[config.mk]
export PLATFORM = asap7
export DESIGN_NAME = inst_prefetch_queue
export DESIGN_NICKNAME = d
export VERILOG_FILES = /design/src/rtl/inst_prefetch_queue.sv
export SDC_FILE = /design/constraint.sdc
export NUM_CORES = 1
export LEC_CHECK = 0
export ABC_AREA = 1
export BUFFER_PORTS_ARGS = -buffer_cell BUFx4_ASAP7_75t_R
export CAP_MARGIN = 20
export CORE_UTILIZATION = 50
export CORNER = TC
export CTS_BUF_LIST = BUFx4_ASAP7_75t_R
export DETAILED_ROUTE_END_ITERATION = 8
export HOLD_SLACK_MARGIN = 8.0
export PLACE_DENSITY = 0.72
export SKIP_LAST_GASP = 1
export SLEW_MARGIN = 15
export SYNTH_ARGS = -nofsm -noshare
export SYNTH_HDL_FRONTEND = slang
export SYNTH_SLANG_ARGS = --single-unit
[constraint.sdc]
# times in ps, capacitances in fF
create_clock -name clk -period 440 [get_ports clk]
set_clock_uncertainty 5 [all_clocks]
set_input_delay 88 -clock clk [delete_from_list [all_inputs] [get_ports clk]]
set_output_delay 88 -clock clk [all_outputs]
set_load 3 [all_outputs]
[src/rtl/inst_prefetch_queue.sv]
// inst_prefetch_queue
//   Circular byte queue between instruction fetch and the decoder. Fetch pushes
//   one byte per cycle; the decoder peeks up to MAX_POP bytes and pops
//   0..MAX_POP of them per cycle. A synchronous flush empties the queue
//   (taken branch / jump). Sticky flags record rejected pushes and pops.
//
// Ports
//   clk          in   rising-edge clock
//   reset_n      in   asynchronous active-low reset
//   queue_flush  in   discard all entries, clear error flags (highest priority)
//   queue_push   in   enqueue queue_in this cycle
//   queue_in     in   byte to enqueue
//   queue_pop    in   number of bytes to dequeue this cycle
//   queue_out    out  peek window, entry k (k=0 oldest) at [k*DATA_W +: DATA_W]
//   queue_count  out  occupancy 0..DEPTH
//   queue_valid  out  bit k set iff k < queue_count
//   full / empty out  occupancy == DEPTH / == 0
//   overflow     out  sticky, set by a rejected push
//   underflow    out  sticky, set by a rejected pop
module inst_prefetch_queue #(
  parameter int unsigned DATA_W  = 8,
  parameter int unsigned DEPTH   = 16,
  parameter int unsigned MAX_POP = 3,
  localparam int unsigned CNT_W  = $clog2(DEPTH + 1),
  localparam int unsigned PTR_W  = $clog2(DEPTH),
  localparam int unsigned POP_W  = $clog2(MAX_POP + 1)
) (
  input  logic                      clk,
  input  logic                      reset_n,
  input  logic                      queue_flush,
  input  logic                      queue_push,
  input  logic [DATA_W-1:0]         queue_in,
  input  logic [POP_W-1:0]          queue_pop,
  output logic [MAX_POP*DATA_W-1:0] queue_out,
  output logic [CNT_W-1:0]          queue_count,
  output logic [MAX_POP-1:0]        queue_valid,
  output logic                      full,
  output logic                      empty,
  output logic                      overflow,
  output logic                      underflow
);

  logic [DATA_W-1:0] r_mem [DEPTH];
  logic [PTR_W-1:0]  r_ptr_s;
  logic [PTR_W-1:0]  r_ptr_e;
  logic [CNT_W-1:0]  r_count;
  logic              r_overflow;
  logic              r_underflow;

  logic              w_pop_ok;
  logic [CNT_W-1:0]  w_pop_n;
  logic              w_push_ok;

  // Pop is all-or-nothing. Push legality uses the post-pop occupancy so a full
  // queue still accepts a byte in a cycle that also pops.
  always_comb begin
    w_pop_ok  = (32'(queue_pop) <= 32'(r_count)) && (32'(queue_pop) <= MAX_POP);
    w_pop_n   = w_pop_ok ? CNT_W'(queue_pop) : '0;
    w_push_ok = queue_push && ((r_count - w_pop_n) < CNT_W'(DEPTH));
  end

  always_ff @(posedge clk or negedge reset_n) begin
    if (!reset_n) begin
      r_ptr_s     <= '0;
      r_ptr_e     <= '0;
      r_count     <= '0;
      r_overflow  <= 1'b0;
      r_underflow <= 1'b0;
    end else if (queue_flush) begin
      r_ptr_s     <= '0;
      r_ptr_e     <= '0;
      r_count     <= '0;
      r_overflow  <= 1'b0;
      r_underflow <= 1'b0;
    end else begin
      // Pointers wrap modulo DEPTH through natural overflow.
      r_ptr_s <= r_ptr_s + PTR_W'(w_pop_n);
      if (w_push_ok) begin
        r_ptr_e <= r_ptr_e + 1'b1;
      end
      r_count <= r_count - w_pop_n + CNT_W'(w_push_ok);
      if (!w_pop_ok) begin
        r_underflow <= 1'b1;
      end
      if (queue_push && !w_push_ok) begin
        r_overflow <= 1'b1;
      end
    end
  end

  // Storage is intentionally not reset.
  always_ff @(posedge clk) begin
    if (!queue_flush && w_push_ok) begin
      r_mem[r_ptr_e] <= queue_in;
    end
  end

  always_comb begin
    queue_out   = '0;
    queue_valid = '0;
    for (int k = 0; k < int'(MAX_POP); k++) begin
      queue_out[k*DATA_W +: DATA_W] = r_mem[r_ptr_s + PTR_W'(k)];
      queue_valid[k]                = CNT_W'(k) < r_count;
    end
  end

  assign queue_count = r_count;
  assign full        = (r_count == CNT_W'(DEPTH));
  assign empty       = (r_count == '0);
  assign overflow    = r_overflow;
  assign underflow   = r_underflow;

endmodule

==> out/metrics.yaml <==
die_y_um: 18.5
place_area_um2: 149
maxCapViolations: 0
area_growth_pct: 20.9
clk_pin_slew_ps: 27
die_x_um: 18.5
p_sw_frac: 0.424
root_buffer: "BUFx4"
avgSynthCellArea_um2: 0.124
overflow: 0
rrSetupSlack_ps: -13
finalWorstSetupSlack_ps: -23.2
synth.yosys.seq_area_share: 0.315
wire_per_inst_um: 2.86
p_seq_frac: 0.222
io_buffers: 49
crit_buf_inv: 4
start_util: 0.512
crit_chain: "BUFx6f, NOR2x2, NOR2x2, NOR2x2, INVx2, AO21x2, BUFx6f, AO21x1, OAI22x1, BUFx6f"
m2_length_mm: 1.30
timing.fmax_ghz: 2.16
drive_gt1_frac: 0.356
arrival_ps: 370
synthFlopType: "DFFHQNx1"
fin_tns_setup_ps: -415
slew_headroom: 0.621
timing.rr.end: "r_mem[2][3]$_DFFE_PP_"
cp_top_family: "buffers and inverters"
viasPerCell: 8.19
cp_max_fo: 7
synth_cell_types: 39
crit_end: "queue_out[15]"
synthAdderAreaFrac: 0.00299
grt_max_degree: 44
pre_cts_ws_ps: -27.6
insertion_delay_ps: 77
worstRegToRegCells: 14
antenna_violating_nets_post_route: 0
rows: 60
cp-end-kind: "primary output"
violations: "negative setup slack"
crit_type: "reg -> out"
yosysWarnings: 1
firstDrtPassIters: 4
grtUsageTotal: 0.127
vias: 11300
crit_path_start_kind: "register"
p_sw_mw: 0.952
outcome: "finished with violations"
rsz0062_at_grt: "yes"
gp_congestion: 0.593
wl_mm: 3.95
grt_pass1_wl_mm: 5.40
finalSetupViolCount: 53
dieArea_um2: 343
htreeDepth: 4
finalCoreUtilization: 0.619
synthArstFlopShare: 0.105
synth-simple-area-share: 0.244
synth_comb_area_leader: "compound AO/OA/AOI/OAI gates"
slowest_stage: "DFFASRHQNx1"
hp-class: "in -> async"
tritoncts: "built"
ys_seq_elements: 143
synth_compound_area_frac: 0.350
worstMarginPinSlew_ps: 121
p_per_area_nw_per_um2: 13600
highest_layer: "M5"
drv_slew: 0
stdcell_area_um2: 165
post-route-drc-count: 0
io_pins: 50
cp-startpoint: "r_ptr_s[1]$_DFF_PN0_"
max_stage_delay_ps: 68
cp.depth: 10
wl_m3_mm: 2.00
required_ps: 347
dp_hpwl_mm: 2.43
clockPowerShare: 0.112
core_um2: 267
layout_min_cycle_time_ps: 463
synth_cells: 1104
cts_buffers: 17
synth_area_um2: 137
power_frac_comb: 0.666
grt_pass1_vias: 9473
cts.sink_count: 143
hold_viol: 0
synthXorXnorAreaFrac: 0.00352
period_share: 1.05
initialDrtViolationCount: 229
clockBufferDepth: 2
m4RoutedLength_um: 546
r2r-start: "queue_count[1]$_DFF_PN0_"
power_mw: 2.25
p_int_mw: 1.29
ir_drop_mv: 9.21
num_antenna_cells: 0
p_leak_nw: 168
fin_nets: 1262
-- worst min-delay path by stage --
stage | endpoint | start | slack [ps] | depth (start not counted)
floorplan | r_mem[10][7]$_DFFE_PP_ | r_mem[10][7]$_DFFE_PP_ | 47 | 1
global placement | r_mem[14][3]$_DFFE_PP_ | r_mem[14][3]$_DFFE_PP_ | 49 | 1
detailed placement | r_mem[14][4]$_DFFE_PP_ | r_mem[14][4]$_DFFE_PP_ | 49 | 1
CTS | r_ptr_s[3]$_DFF_PN0_ | reset_n | 18 | 2
global route | r_ptr_s[3]$_DFF_PN0_ | reset_n | 15 | 2
finish | r_ptr_s[3]$_DFF_PN0_ | reset_n | 20 | 2
-- synthesized netlist by cell type, types with 8 or more instances --
master,number,area [um^2]
AO22x1,49,6.43
BUFx6f,8,1.17
OAI21x1,69,8.05
OR3x1,47,4.11
NOR2x1,69,6.04
AOI221x1,15,3.06
BUFx2,76,5.54
OA21x2,26,2.65
NAND2x1,119,10.4
AOI21x1,100,11.7
AND4x1,37,3.78
INVx1,93,4.07
AND2x2,60,5.25
OA22x2,31,4.52
DFFASRHQNx1,15,5.69
AO21x2,9,0.919
DFFHQNx1,128,37.3
AO21x1,78,6.82
AND3x1,11,0.962
-- power by group through the flow --
stage,Sequential (mW),Combinational [mW],Clock [mW]
floorplan,0.507,0.975,0
finish,0.498,1.50,0.252
CTS,0.496,1.38,0.251
global route,0.500,1.55,0.263
detailed placement,0.513,1.30,0
global placement,0.512,1.29,0
-- sequential cells by signal, summed over array words and instances (netlist names) --
register / count
overflow: 1
queue_count: 5
r_ptr_s: 4
r_mem: 128
r_ptr_e: 4
underflow: 1
-- final cells by class --
type | count | area [um^2]
Tap cell | 120 | 3.50
Tie cell | 15 | 0.656
Multi-Input combinational cell | 772 | 85.6
Clock inverter | 15 | 1.62
Timing Repair Buffer | 197 | 24.4
Sequential cell | 143 | 43.0
Clock buffer | 17 | 1.74
Inverter | 100 | 4.68
Fill cell | 1417 | 102
-- stage by stage --
stage / hold WS [ps] / std cells
floorplan: 47.3 / 1118
global placement: 48.7 / 1290
detailed placement: 49.3 / 1290
CTS: 18.5 / 1341
global route: 15.0 / 1379
finish: 19.7 / 1379
-- cells by family (layout without fill, tap and decap cells) --
family	count (synthesis)	after routing
AOI/OAI and AO/OA	403	403
DFF	143	143
adders and majority gates	2	2
and+or+nand+nor	364	364
other	1	15
xor gates and xnor gates	3	3
buffers and inverters	188	329
-- timing repair --
item                                    CTS  global route
gates cloned                              7            14
gates resized for setup                  45           137
setup buffers                            11            25
pin swaps                                11            34
endpoints found under the setup margin   51           115
hold endpoints to repair                 15             0
hold buffers                              1             0
-- layout by cell type (no fill, tap or decap), types with 31 or more instances in the layout --
master	instances
AND4x1	37
OAI21x1	69
OA22x2	31
NAND2x1	89
AO22x1	48
DFFHQNx1	128
OR3x1	47
AO21x1	77
NOR2x1	47
BUFx3	76
BUFx4	52
AND2x2	52
INVx1	85
AOI21x1	100
NAND2x2	32
BUFx6f	58
-- layer usage --
metal,vias up,global-route usage
M1,4098,-
M4,89,0.0346
M5,0,0.0241
M3,915,0.265
M7,-,0
M6,0,0
M2,6195,0.295
Power figures use the tool's default switching activity.
